<file path="src/rtl/req_encoder_if.sv">
// rtl/req_encoder_if.sv - request/code handshake bundle for req_encoder
//
// Signals
//   E     enable for incoming requests (source -> encoder)
//   I     request pulses, one bit per source (source -> encoder)
//   R     consumer ready (consumer -> encoder)
//   O     encoded index of the presented request (encoder -> consumer)
//   V     O is valid (encoder -> consumer)
//   pend  pending-request register, presented entry excluded (encoder -> observer)
//   ovf   sticky lost-request flag (encoder -> observer)
// Modports
//   master  request source / code consumer side
//   slave   encoder side
interface req_encoder_if #(
    parameter int N = 4,
    parameter int W = 2
);
    logic         E;
    logic [N-1:0] I;
    logic         R;
    logic [W-1:0] O;
    logic         V;
    logic [N-1:0] pend;
    logic         ovf;

    modport master (
        output E, I, R,
        input  O, V, pend, ovf
    );

    modport slave (
        input  E, I, R,
        output O, V, pend, ovf
    );
endinterface

</file>
<file path="src/rtl/req_encoder.sv">
// rtl/req_encoder.sv - sequential N-to-log2(N) priority encoder with pending register
//
// Captures request pulses into a pending register and drains them one per
// valid/ready handshake, highest index first, as a binary code.
// Ports
//   clk   rising-edge clock
//   rst   synchronous active-high reset
//   bus   req_encoder_if.slave: E/I/R in, O/V/pend/ovf out
module req_encoder #(
    parameter int N = 4,
    parameter int W = 2
) (
    input  logic           clk,
    input  logic           rst,
    req_encoder_if.slave   bus
);

    typedef enum logic {
        EMPTY = 1'b0,
        FULL  = 1'b1
    } state_t;

    state_t       state_q;
    state_t       state_d;
    logic [W-1:0] code_q;
    logic [N-1:0] pend_q;
    logic         ovf_q;

    logic [W-1:0] sel_idx;
    logic         pend_any;
    logic         load;
    logic [N-1:0] clr;
    logic [N-1:0] req_in;

    // Highest set bit of the registered pending vector; the ascending loop
    // lets higher indices overwrite lower ones.
    always_comb begin
        sel_idx = '0;
        for (int k = 0; k < N; k++) begin
            if (pend_q[k]) begin
                sel_idx = W'(k);
            end
        end
    end

    assign pend_any = |pend_q;
    assign req_in   = bus.E ? bus.I : '0;

    // State register
    always_ff @(posedge clk) begin
        if (rst) begin
            state_q <= EMPTY;
        end else begin
            state_q <= state_d;
        end
    end

    // Next-state logic: the output slot frees up when empty or on a handshake.
    always_comb begin
        state_d = state_q;
        case (state_q)
            EMPTY: if (pend_any) state_d = FULL;
            FULL:  if (bus.R && !pend_any) state_d = EMPTY;
            default: state_d = EMPTY;
        endcase
    end

    // Output/control logic: decide whether a pending entry moves to O.
    always_comb begin
        load = 1'b0;
        case (state_q)
            EMPTY: load = pend_any;
            FULL:  load = bus.R && pend_any;
            default: load = 1'b0;
        endcase
        clr = load ? ({{(N-1){1'b0}}, 1'b1} << sel_idx) : '0;
    end

    // Datapath: code register, pending capture, sticky overflow.
    // New requests are OR'd after the clear so a set on the same bit wins.
    always_ff @(posedge clk) begin
        if (rst) begin
            code_q <= '0;
            pend_q <= '0;
            ovf_q  <= 1'b0;
        end else begin
            if (load) begin
                code_q <= sel_idx;
            end
            pend_q <= (pend_q & ~clr) | req_in;
            if (|(req_in & pend_q & ~clr)) begin
                ovf_q <= 1'b1;
            end
        end
    end

    assign bus.O    = code_q;
    assign bus.V    = (state_q == FULL);
    assign bus.pend = pend_q;
    assign bus.ovf  = ovf_q;

endmodule

</file>
<file path="src/flat_wrapper.sv">
// flat-port wrapper written by rule: the top's interface ports become plain ports
module req_encoder_flat 
#(
    parameter int N = 4,
    parameter int W = 2
)
  (clk, rst, bus_E, bus_I, bus_R, bus_O, bus_V, bus_pend, bus_ovf);
  req_encoder_if #(.N(N), .W(W)) bus_i ();
  input  logic clk;
  input  logic rst;
  input wire logic [$bits(bus_i.E)-1:0] bus_E;
  input wire logic [$bits(bus_i.I)-1:0] bus_I;
  input wire logic [$bits(bus_i.R)-1:0] bus_R;
  output wire logic [$bits(bus_i.O)-1:0] bus_O;
  output wire logic [$bits(bus_i.V)-1:0] bus_V;
  output wire logic [$bits(bus_i.pend)-1:0] bus_pend;
  output wire logic [$bits(bus_i.ovf)-1:0] bus_ovf;
  assign bus_i.E = bus_E;
  assign bus_i.I = bus_I;
  assign bus_i.R = bus_R;
  assign bus_O = bus_i.O;
  assign bus_V = bus_i.V;
  assign bus_pend = bus_i.pend;
  assign bus_ovf = bus_i.ovf;
  req_encoder #(.N(N), .W(W)) u_core (.clk(clk), .rst(rst), .bus(bus_i));
endmodule
</file>
<file path="config.mk">
export PLATFORM = asap7
export DESIGN_NAME = req_encoder_flat
export DESIGN_NICKNAME = d
export VERILOG_FILES = /design/src/rtl/req_encoder_if.sv /design/src/rtl/req_encoder.sv /design/src/flat_wrapper.sv
export SDC_FILE = /design/constraint.sdc
export NUM_CORES = 1
export LEC_CHECK = 0
export ABC_AREA = 1
export BUFFER_PORTS_ARGS = -buffer_cell BUFx2_ASAP7_75t_R
export CORE_AREA = 2 2 7.2 7.4
export CORNER = BC
export CTS_CLUSTER_SIZE = 16
export DETAILED_ROUTE_END_ITERATION = 16
export DIE_AREA = 0 0 9.2 9.4
export GPL_TIMING_DRIVEN = 0
export SYNTH_ARGS = -nofsm -noshare
export SYNTH_HDL_FRONTEND = slang
export SYNTH_SLANG_ARGS = --single-unit
</file>
<file path="constraint.sdc">
# times in ps, capacitances in fF
create_clock -name clk -period 190 [get_ports clk]
set_input_delay 0 -clock clk [delete_from_list [all_inputs] [get_ports clk]]
set_output_delay 0 -clock clk [all_outputs]
set_load 2 [all_outputs]
</file>
==> results of run 1 <==
[synthesized netlist by cell type]
| cell type | count |
|---|---|
| AND2x2 | 5 |
| AO21x1 | 1 |
| AOI21x1 | 5 |
| DFFHQNx1 | 8 |
| INVx1 | 9 |
| INVx2 | 1 |
| NAND2x1 | 4 |
| NAND2x2 | 1 |
| NAND3x1 | 1 |
| NOR2x1 | 4 |
| NOR2x2 | 3 |
| NOR3x1 | 1 |
| OA21x2 | 5 |
| OAI21x1 | 3 |
[metal layers]
metal  global-route usage (%)  share of wire (%)  vias to the layer above
M7                          0                  0                        -
M6                          0                  0                        0
M5                      0.522                3.5                        0
M4                       2.57                 21                        7
M3                       3.11                 42                       26
M2                       2.96                 33                      207
M1                          -                  -                      203
[path summary, 6_finish.rpt]
check / to
worst max-delay path: u_core.bus.O[1]
worst min-delay path: u_core.bus.pend[0]
worst max register to register: u_core.bus.O[1]
worst min register to register: u_core.bus.O[0]
[area by class of cell]
cell class / instances / share of cell area [%]
Sequential cell: 8 / 25.7
Timing Repair Buffer: 19 / 15.3
Multi-Input combinational cell: 33 / 39.4
Clock buffer: 3 / 2.41
Inverter: 10 / 4.98
Tap cell: 38 / 12.2
[flip-flops by register name, indices dropped and copies added (netlist names)]
name             count
u_core.bus.pend      4
u_core.bus.O         2
u_core.bus.V         1
u_core.bus.ovf       1
[worst max-delay path, delay by kind of cell (launching register included)]
family	cells	cell delay, ps
AOI/OAI and AO/OA	1	15
DFF	1	54
and+or+nand+nor	4	68
[logic make-up (layout without fill, tap and decap cells)]
| kind of cell | Yosys count | count (layout) | share of synthesized area [%] |
|---|---|---|---|
| compound gates | 14 | 14 | 24.1 |
| buf+inv | 10 | 32 | 7.11 |
| simple gates | 19 | 19 | 32.1 |
| flops | 8 | 8 | 36.7 |
[power by group]
group | internal [µW] | total [µW] | switching (µW)
logic | 18.7 | 40.1 | 21.4
registers | 69.6 | 74.7 | 5.08
clock network | 21.2 | 43.0 | 21.8
[what timing repair did]
action	4_1_cts	5_1_grt
hold buffers	3	1
hold endpoints to repair	2	1
setup buffers	0	0
[through the flow]
step	cells	hold slack, ps
2_1_floorplan	51	-5.27
3_3_place_gp	104	10.1
3_5_place_dp	104	10.4
4_1_cts	110	0.0758
5_1_grt	111	0.333
6_report	111	1.13
==> run summary, run 1 <==
The flow ran to the end, and the final reports show no timing, DRC or antenna violations. The run gives 6.36 µm² as the netlist area before placement. For the count of final hold-check violations, the log shows 0. Counting instances, the worst hold path has a depth of 3. Counting every instance in the synthesized netlist gives 51. Power spread over the standard cell area amounts to 17400 nW/µm². The width of the die is 9.20 µm, and the detailed-router iteration count before antenna repair is 2. Counting I/O delays and the setup requirement, the final critical path takes 145 ps. The layout cell share with drive strength beyond 1 is 50.7%, and the share of the synthesized area in the top cell type is 36.7%.

The sum of negative setup slack is 0 ps. The first global-routing pass estimated 194 µm of wire. A synthesized cell averages 0.125 µm². The logs give 0 for the count of final setup violators and 19 for the number of placement rows. Path type of the worst setup path: register to register. STA puts the critical path data required time at 211 ps.

The critical path goes through NAND2x2 -> NOR2x2 -> NOR2x2 -> AND2x2 -> OA21x2. The slowest stage of the critical path is the DFFHQNx1 cell. The logs give 3 for the number of buffers inserted during clock tree synthesis and 158 µW for the post-layout total power.

TritonCTS built the clock tree. For this configuration, the core starts out at a cell density of 24.2%. The tools report the number of global-route vias before repair as 425. For this design the static power due to leakage is 0.00494 µW. For the pin with the worst max-slew slack, the measured transition is 47.0 ps. The clock-pin slew of the registers on the worst-case setup and hold paths is 11 ps. The tools report the total track usage as 1.83%. Number of I/O pins: 16. The worst hold path belongs to the class input pin to register. Entering global routing, the biggest net connects 7 pins. The total congestion overflow came out at 0.

Registers take 2.33 µm². The clock insertion delay at the later pin of the skew report came out at 28 ps. The capturing element type of the critical path was a register.

The number of DRC markers after the initial detailed-route iteration came out at 6. The worst setup slack after layout is 45.1 ps, and the clock net sink count is 8. In this run the cell area measured after placement is 8.56 µm². Counting cells, the worst reg-to-reg path comes to 5. Gates resized during post-CTS repair numbered 0.

The share of the cycle needed by the critical path after routing came out at 76.2%. Element type at the critical path start: a register. The congestion estimate from routability-driven global placement came to 0.496.

In the layout the commonest cells are 22 x BUFx2, 9 x INVx1, 8 x DFFHQNx1. The count of nets left with antenna violations once routing finished came out at 0. After detailed routing, the average wire length per cell comes to 1.04 µm.

Compared with the post-synthesis result, the final layout area differs by 42.7%. The footprint of the multi-input gates came out at 3.57 µm². The critical path starts at u_core.bus.pend[3]. Setup repair after global routing left no endpoint under its margin. The relative slew slack is 85.3%.

The floorplan step set the die height to 9.40 µm. Summing over every cut layer, the via total after detailed routing is 443. For this block, the routed nets add up to 115 µm of wire. The final max-slew violation count was 0. No sink is reached through more buffers than the 2 on the longest clock path.

Final core area utilization: 34.5%. The final worst clock skew is 1.08 ps, and the M3 wirelength from detailed routing is 48 µm. The tools report the HPWL reported at the end of detailed placement as 103 µm. The netlist uses 14 different library cells. For the arrival time of the worst setup path, the log shows 165 ps.

The root buffer cell chosen for the clock tree is BUFx2. The detailed router put a total of 38 µm of wire on M2. For the H-tree depth, the log shows 1.

Peak supply drop: 0.00498 V. The biggest area contributor in the post-synthesis netlist is DFFHQNx1. Count of antenna diodes in the layout: 0. Filler cell count in the final layout: 148. The sequential area share after synthesis is 36.7%, and the Yosys warning count is 1. In this run the register-to-register setup slack is 45 ps. The number of vias per cell was 3.99.

Leaving out fill and tap cells, the most frequent cell in the layout is BUFx2. The number of violations of the max-capacitance limit came out at 0. After routing the design area is 9.07 µm². By area the synthesized netlist is led by DFFHQNx1 37%, AOI21x1 9.2%, OA21x2 8.0%. The number of input and output port buffers inserted came out at 15. In this run the critical register-to-register path is launched from u_core.bus.pend[3]. The most frequent cell on the critical path is NOR2x2. The number of nets in the synthesized netlist is 59. For the highest clock rate, the log shows 6900 MHz. The post-synthesis sequential element count is 8.

The startpoint of the most critical hold path was bus_I[0]. Timing analysis after detailed placement gives a worst setup slack of 40.1 ps. Highest cell delay on the worst timing path: 54 ps. The maximum net fanout on the critical path came out at 5. In the routed design, unresolved DRC markers number 0. The die covers 86.5 µm². After detailed routing, the M4 layer carries 24 µm of wire. For this run, the post-layout net count is 83. Area of the core region: 26.3 µm².
Power figures use the tool's default switching activity.
==> inputs of run 2 (changes only) <==
==> constraint.sdc (replaced) <==
# times in ps, capacitances in fF
create_clock -name clk -period 126 [get_ports clk]
set_input_delay 0 -clock clk [delete_from_list [all_inputs] [get_ports clk]]
set_output_delay 0 -clock clk [all_outputs]
set_load 2 [all_outputs]
==> run 2 against run 1 <==
Compared with the run above: global-route usage rose by 0.18 points; largest power group unchanged; total power is 64% higher; critical path type unchanged; critical endpoint unchanged; the run now ends with negative setup slack unresolved; sequential power rose by 49%; sequential share of layout area shrank 1.7 points; core utilization grew 2.6 points.
==> run summary, run 2 (synthesized netlist as in run 1, its figures left out) <==
The run finished, with violations left. The checks that failed: negative setup slack. The tools report the routability-driven placement congestion ratio as 0.491 (-1.1%). The maximum net fanout on the critical path works out to 4 (-1). The run gives 104 µm (+0.19%) as the HPWL reported at the end of detailed placement. The clock net sink count is 8 (unchanged). The logs give 86.6% (+1.3 points) for the relative slew slack and 220 µm (+13%) for the first-pass GRT wire length.

The worst reg2reg path depth came out at 5 (unchanged). The tools report the number of gates resized after cts as 0 (unchanged). The buffers plus inverters on the worst setup path works out to 0 (unchanged). The number of placed cells counting well taps was 104 (unchanged).

For the number of placement rows, the log shows 19 (unchanged). The class of the most critical hold timing path was input pin to register. Traced cell by cell, the critical path runs through NAND2x2 -> NOR2x2 -> NOR2x2 -> AND2x2 -> OA21x2. The number of vias per cell is 4.03 (+1.1%). The area of the core region was 26.3 µm² (unchanged). For the area of the die, the log shows 86.5 µm² (unchanged). Layout cell share with drive strength beyond 1: 56.8% (+6.1 points).

The total track usage is 2.02% (+0.18 points), and the number of DRC violations after detailed routing is 0 (unchanged). The actual slew at the worst max-slew pin works out to 42.7 ps (-4.27 ps). The tools report the final antenna-violating net count as 0 (unchanged). Most frequent standard cell in the layout excluding fill and tap cells: BUFx2. The number of violations of the max-capacitance limit is 0 (unchanged). The run gives 7830 MHz (+13%) as the highest clock rate.

TritonCTS built the clock tree. The logs give -1.65 ps (-1.65 ps) for the sum of negative setup slack and 146 ps (-65 ps) for the required time of the critical path. The area added between synthesis and finish was 53.4%. The number of global-route vias before repair was 510 (+20%); the arrival time of the worst setup path was 148 ps (-18 ps).

The final standard cell count with taps included and fillers excluded came out at 119 (+7.2%). STA classifies the critical path endpoint as a register. The logs give 1 (unchanged) for the H-tree depth and 0 (unchanged) for the final max-slew violation count.

The clock-pin slew of the registers on the worst-case setup and hold paths works out to 13 ps (+2 ps). The detailed-router iteration count before antenna repair came out at 2 (unchanged). The count of final hold-check violations is 0 (unchanged), and the number of buffers on the longest clock path is 2 (unchanged). Number of I/O pins: 16 (unchanged).

The tools report the pin count of the biggest net entering global routing as 7 (unchanged). The number of DRC markers after the initial detailed-route iteration is 4 (-2). The highest cell delay on the worst timing path was 47 ps (-7 ps); the worst setup slack after layout was -1.65 ps (-46.8 ps). The element type at the critical path start is a register. The tools report the final core area utilization as 37.1% (+2.6 points).

The tools report the clock root buffer as BUFx2. The number of flip-flops in the largest register came out at 4 (unchanged). The leakage component of the power is 0.00567 µW (+15%).

The count of final setup violators is 1 (+1), and the share of the cycle needed by the critical path after routing is 101% (+25 points). The number of input and output port buffers inserted is 15 (unchanged), and the cell count along the critical path is 5 (unchanged). The peak supply drop is 0.0106 V (+110%). For the final worst clock skew, the log shows 2.41 ps (+1.34 ps). Path type of the worst setup path: register to register. The total congestion overflow was 0 (unchanged); the clock insertion delay at the later pin of the skew report was 29 ps (about the same). The number of cells on the worst hold path was 3 (unchanged). The run gives 0 (unchanged) as the count of antenna diodes in the layout. The number of nets in the layout is 90 (+8.4%), and the average wire length per cell after detail routing is 1.07 µm (+3.0%). The total power density per cell area came out at 26600 nW/µm² (+53%). Setup repair after global routing could not meet its margin everywhere. The routed wire length is 127 µm (+10%), and the final critical delay including setup and external delays is 128 ps (-17.2 ps).

The starting density of the core was 24.2% (unchanged). The cell that appears most often on the critical path is NOR2x2. The top cell family by delay on the critical path was simple AND/OR/NAND/NOR gates. The height of the die was 9.40 µm (unchanged). Leaving out fill and tap cells, the most frequent cells in the layout are 24 x BUFx2, 9 x INVx1, 7 x DFFHQNx1.

The width of the die came out at 9.20 µm (unchanged). For the number of buffers inserted during clock tree synthesis, the log shows 3 (unchanged). Library cell contributing the largest single delay on the critical path: DFFHQNx2. The via count is 480 (+8.4%).
## run 2: path summary, 6_finish.rpt
path	from	to	slack (ps)
max	u_core.bus.pend[3]	u_core.bus.O[1]	-2
max reg2reg	u_core.bus.pend[3]	u_core.bus.O[1]	-2
min	bus_I[3]	u_core.bus.pend[3]	0.9
min reg2reg	u_core.bus.O[0]	u_core.bus.O[0]	47
## run 2: final cells by class
class	instances	area (µm²)
clock buffer	4	0.292
fill	136	16.6
inverter	10	0.452
multi-input combinational	33	3.57
sequential	8	2.35
tap	38	1.11
timing repair buffer	26	1.98
## run 2: timing repair
item,CTS,global route
hold endpoints to repair,3,0
pin swaps,1,0
setup buffers,6,0
hold buffers,5,0
cloned,0,0
endpoints found under the setup margin,3,2
## run 2: worst register-to-register path, delay by kind of cell (launching register included)
family             cells  stage delay, ps
and+or+nand+nor        4              58
DFF                    1              47
AOI/OAI and AO/OA      1              14
## run 2: power breakdown
part / leakage [µW] / internal [µW] / switching (µW)
clock network: 0.000174 / 41.9 / 35.1
logic: 0.00415 / 35.0 / 36.0
registers: 0.00134 / 105 / 6.15
total: 0.00567 / 182 / 77.3
## run 2: per-layer routing
metal,GRT usage [%],up-vias,wire length (µm)
M1,-,218,-
M2,3.71,235,51
M3,3.33,21,51
M4,2.30,6,18
M5,0.712,0,5
M6,0,0,0
M7,0,-,0
## run 2: metrics by stage
stage | hold slack, ps | power [µW] | area [µm²] | worst slack, ps
final | 0.937 | 259 | 9.75 | -1.65
after global routing | 0.217 | 269 | 9.75 | -4.60
after CTS | 0.526 | 261 | 9.75 | -1.44
after detailed placement | 10.1 | 175 | 8.57 | -15.9
after global placement | 10.0 | 174 | 8.57 | -15.4
after floorplan | -5.27 | 157 | 6.37 | -12.3
==> inputs of run 3 (changes only) <==
--- a/config.mk
+++ b/config.mk
@@ -5,14 +5,15 @@
 export SDC_FILE = /design/constraint.sdc
 export NUM_CORES = 1
 export LEC_CHECK = 0
-export ABC_AREA = 1
+export ABC_AREA = 0
 export BUFFER_PORTS_ARGS = -buffer_cell BUFx2_ASAP7_75t_R
-export CORE_AREA = 2 2 7.2 7.4
+export CORE_AREA = 2 2 7.1 7.3
 export CORNER = BC
 export CTS_CLUSTER_SIZE = 16
 export DETAILED_ROUTE_END_ITERATION = 16
-export DIE_AREA = 0 0 9.2 9.4
-export GPL_TIMING_DRIVEN = 0
+export DIE_AREA = 0 0 9.1 9.3
+export GPL_TIMING_DRIVEN = 1
+export RECOVER_POWER = 25
 export SYNTH_ARGS = -nofsm -noshare
 export SYNTH_HDL_FRONTEND = slang
 export SYNTH_SLANG_ARGS = --single-unit
==> run 3 against run 2 <==
Compared with the run above: the run still ends with negative setup slack unresolved; largest cell class unchanged; die area fell by 2.1%; final area fell by 1.6%; sequential power barely moved; total power fell by 6.0%; clock-buffer cell count fell by 1; combinational power fell by 3.2%.
==> run summary, run 3 <==
The netlist area before placement is 6.17 µm² (-3.0%), and the width of the die is 9.10 µm (-1.1%). The min-delay analysis places its worst path in the category input pin to register. Number of placement rows: 19 (unchanged). For the number of I/O pins, the log shows 16 (unchanged).

The number of cells on the worst hold path works out to 4 (+1). Final critical delay including setup and external delays: 134 ps (+6.23 ps). The combinational share of power is 28.2% (+0.8 points). The worst hold path terminates at u_core.bus.ovf. For the via count, the log shows 521 (+8.5%). The buffers plus inverters on the worst setup path is 0 (unchanged), and the highest cell delay on the worst timing path is 37 ps (-9 ps).

Setup repair after global routing could not meet its margin everywhere. The top cell types in the final layout, fill and taps aside, are 29 x BUFx2, 11 x INVx1, 8 x DFFHQNx1. The height of the die was 9.30 µm (-1.1%).

The number of flip-flops in the largest register came out at 4 (unchanged). For the routed wire length, the log shows 140 µm (+10%). The worst reg2reg path depth was 4 (-1); the total power density per cell area was 25400 nW/µm² (-4.4%). The checks that failed: negative setup slack.

The setup slack of the most critical reg-to-reg path is -8 ps (-6 ps), and the H-tree depth is 1 (unchanged). The area of the core region is 25.8 µm² (-2.1%). The clock insertion delay at the later pin of the skew report is 28 ps (about the same), and the actual slew at the worst max-slew pin is 45.0 ps (+2.30 ps).

By startpoint and endpoint, the worst setup path is classified as register to register. The peak supply drop came out at 0.00638 V (-40%). The share of the synthesized area in the top cell type is 37.8% (+1.1 points).

The number of nets in the layout is 92 (+2.2%), and the area of placed instances is 8.57 µm² (unchanged). For the number of global-route vias before repair, the log shows 504 (-1.2%). The final max-slew violation count came out at 0 (unchanged). The flow ran to the end, but the final reports show violations.

The logs give 15 (+1) for the number of distinct library cell variants in the gate-level netlist after synthesis and 70.4 µW (-8.9%) for the switching component of the power. Ranked by instance count, the synthesized netlist is headed by 11 x INVx1, 8 x DFFHQNx1, 6 x NOR2x1. The maximum net fanout on the critical path was 5 (+1). Most frequent cell on the critical path: OA211x2. Clock-pin slew of the registers on the worst-case setup and hold paths: 12 ps (-2 ps).

STA classifies the critical path startpoint as a register. The worst setup slack after layout was -7.88 ps (-6.23 ps); the total congestion overflow was 0 (unchanged). The detailed-router iteration count before antenna repair is 2 (unchanged). For the leakage component of the power, the log shows 0.00523 µW (-7.7%). Leaving out fill and tap cells, the most frequent cell in the layout is BUFx2. Share of the cycle needed by the critical path after routing: 106% (+4.9 points). The tools report the capturing element type of the critical path as a register. Library cell contributing the largest single delay on the critical path: DFFHQNx1.

Start of the worst register-to-register path: u_core.bus.pend[3]. The number of buffers inserted by post-CTS setup repair is 0 (-6), and the average wire length per cell after detail routing is 1.17 µm (+9.3%). The fraction of registers with async set or reset after synthesis is 0% (unchanged). For the final core area utilization, the log shows 37.2% (+0.17 points). The number of DRC markers after the initial detailed-route iteration is 3 (-1). The most repeated cell in the gate-level netlist after synthesis was INVx1.

The synthesized netlist net count was 59 (unchanged). The run gives 153 ps (+5 ps) as the arrival time of the worst setup path. Number of violations of the max-capacitance limit: 0 (unchanged). The run gives 214 µm (-2.7%) as the first-pass GRT wire length.

The number of buffers on the longest clock path came out at 2 (unchanged). In the synthesized netlist the dominant register cell turns out to be DFFHQNx1. Cell area after layout: 9.59 µm² (-1.6%). The post-layout total power is 244 µW (-6.0%). CTS placed an instance of BUFx2 at the clock tree root. Ranked by total cell area, the synthesized netlist is headed by DFFHQNx1 38%, AOI21x1 9.5%, NOR2x1 8.5%. The required time of the critical path was 145 ps (about the same).

The sequential cell fraction of total power was 44.8% (+1.9 points); the cell count after synthesis was 51 (unchanged). Worst slack at placement: -8.02 ps (+7.86 ps). The pin count of the biggest net entering global routing was 8 (+1).

The logs give 27.0% (-2.7 points) for the clock network fraction of design power and 0.464 (-5.5%) for the routability-driven placement congestion ratio. Number of gates resized after cts: 0 (unchanged). The layout cell share with drive strength beyond 1 works out to 53.7% (-3.1 points).

The clock net sink count was 8 (unchanged). The number of vias per cell works out to 4.34 (+7.6%). The share of total power consumed by net switching works out to 28.9% (-0.93 points). The post-synthesis average cell area came out at 0.121 µm² (-3.0%).

The tools report the number of DRC violations after detailed routing as 0 (unchanged). Traced cell by cell, the critical path runs through OA211x2 -> AO211x2 -> OA211x2 -> AOI21x1. The run gives 173 µW (-4.7%) as the cell internal power dissipation. The final worst clock skew is 1.22 ps (-1.19 ps), and the relative slew slack is 85.9% (-0.72 points). TritonCTS built the clock tree.

The tools report the total track usage as 2.15% (+0.14 points). Top cell family by delay on the critical path: compound AO/OA/AOI/OAI gates. The count of final hold-check violations was 0 (unchanged); the HPWL reported at the end of detailed placement was 108 µm (+4.2%). The terminus of the critical flop-to-flop path is u_core.bus.ovf. The area added between synthesis and finish was 55.6%; the number of buffers inserted during clock tree synthesis was 3 (unchanged). The sum of negative setup slack came out at -7.88 ps (-6.23 ps).

The post-synthesis sequential element count is 8 (unchanged). The top cell type by total area after synthesis is DFFHQNx1. The count of antenna diodes in the layout is 0 (unchanged), and the area of the die is 84.6 µm² (-2.1%). The tools report the final antenna-violating net count as 0 (unchanged).

The sequential area share after synthesis was 37.8% (+1.1 points); the highest clock rate was 7470 MHz (-4.7%). The tools report the Yosys warning count as 1 (unchanged). The count of final setup violators came out at 1 (unchanged).

For the starting density of the core, the log shows 23.9% (-0.22 points). The worst hold path begins at bus_E. The number of input and output port buffers inserted came out at 15 (unchanged).
run 3: changes by cell type in the layout (fill, tap and decap cells not counted), moves of 3 or more:
cell / delta
AND2x2: -5
BUFx2: +5
NOR2x2: -3
OA22x2: +3
OAI21x1: -3
run 3: logic make-up (layout without fill, tap and decap cells):
logic type	after synthesis	count (layout)	share of synthesized area [%]
AOI/OAI and AO/OA	17	17	33.3
buffers and inverters	14	45	11.6
and+or+nand+nor	12	12	17.3
DFF	8	8	37.8
run 3: worst max path at each step:
stage,start,endpoint,slack [ps],cells past startpoint
floorplan,u_core.bus.pend[2],u_core.bus.ovf,-20,4
global placement,u_core.bus.pend[3],u_core.bus.ovf,-7,4
detailed placement,u_core.bus.pend[3],u_core.bus.ovf,-8,4
CTS,u_core.bus.pend[3],u_core.bus.ovf,-7,4
global route,u_core.bus.pend[3],u_core.bus.ovf,-11,4
finish,u_core.bus.pend[3],u_core.bus.ovf,-8,4
run 3: worst reg2reg max path, stage delays in order, from the launching register on:
cell and delay (ps):
DFFHQNx1 37, OA211x2 35, AO211x2 19, OA211x2 26, AOI21x1 8
run 3: layout make-up:
| class | instances | area, µm² |
|---|---|---|
| multi-input cells | 29 | 3.12 |
| well taps | 38 | 1.11 |
| inverters | 11 | 0.481 |
| fillers | 142 | 16.2 |
| clock buffers | 3 | 0.219 |
| flip-flops and latches | 8 | 2.33 |
| repair buffers | 31 | 2.33 |
run 3: power groups by stage:
| stage | clock (µW) | combinational [µW] | sequential, µW |
|---|---|---|---|
| after global routing | 68.5 | 72.0 | 110 |
| after floorplan | 0 | 41.4 | 112 |
| final | 65.8 | 68.8 | 109 |
| after detailed placement | 0 | 61.8 | 112 |
| after global placement | 0 | 61.9 | 112 |
| after CTS | 66.2 | 69.3 | 109 |
run 3: per-stage QoR:
step,cells,hold slack (ps)
after floorplan,51,4.32
after global placement,106,18.4
after detailed placement,106,18.4
after CTS,120,3.03
after global routing,120,4.12
final,120,3.43
run 3: metal layers:
metal  track usage (%)  wire length (µm)  vias to the layer above
M3                3.83                62                       28
M4                1.68                17                       14
M2                3.45                47                      251
M1                   -                 -                      228
M6                   0                 0                        0
M5                1.77                12                        0
M7                   0                 0                        -
run 3: timing repair:
item / in CTS / in global routing
setup endpoints to repair: 1 / 1
hold endpoints to repair: 8 / 0
hold buffers: 11 / 0
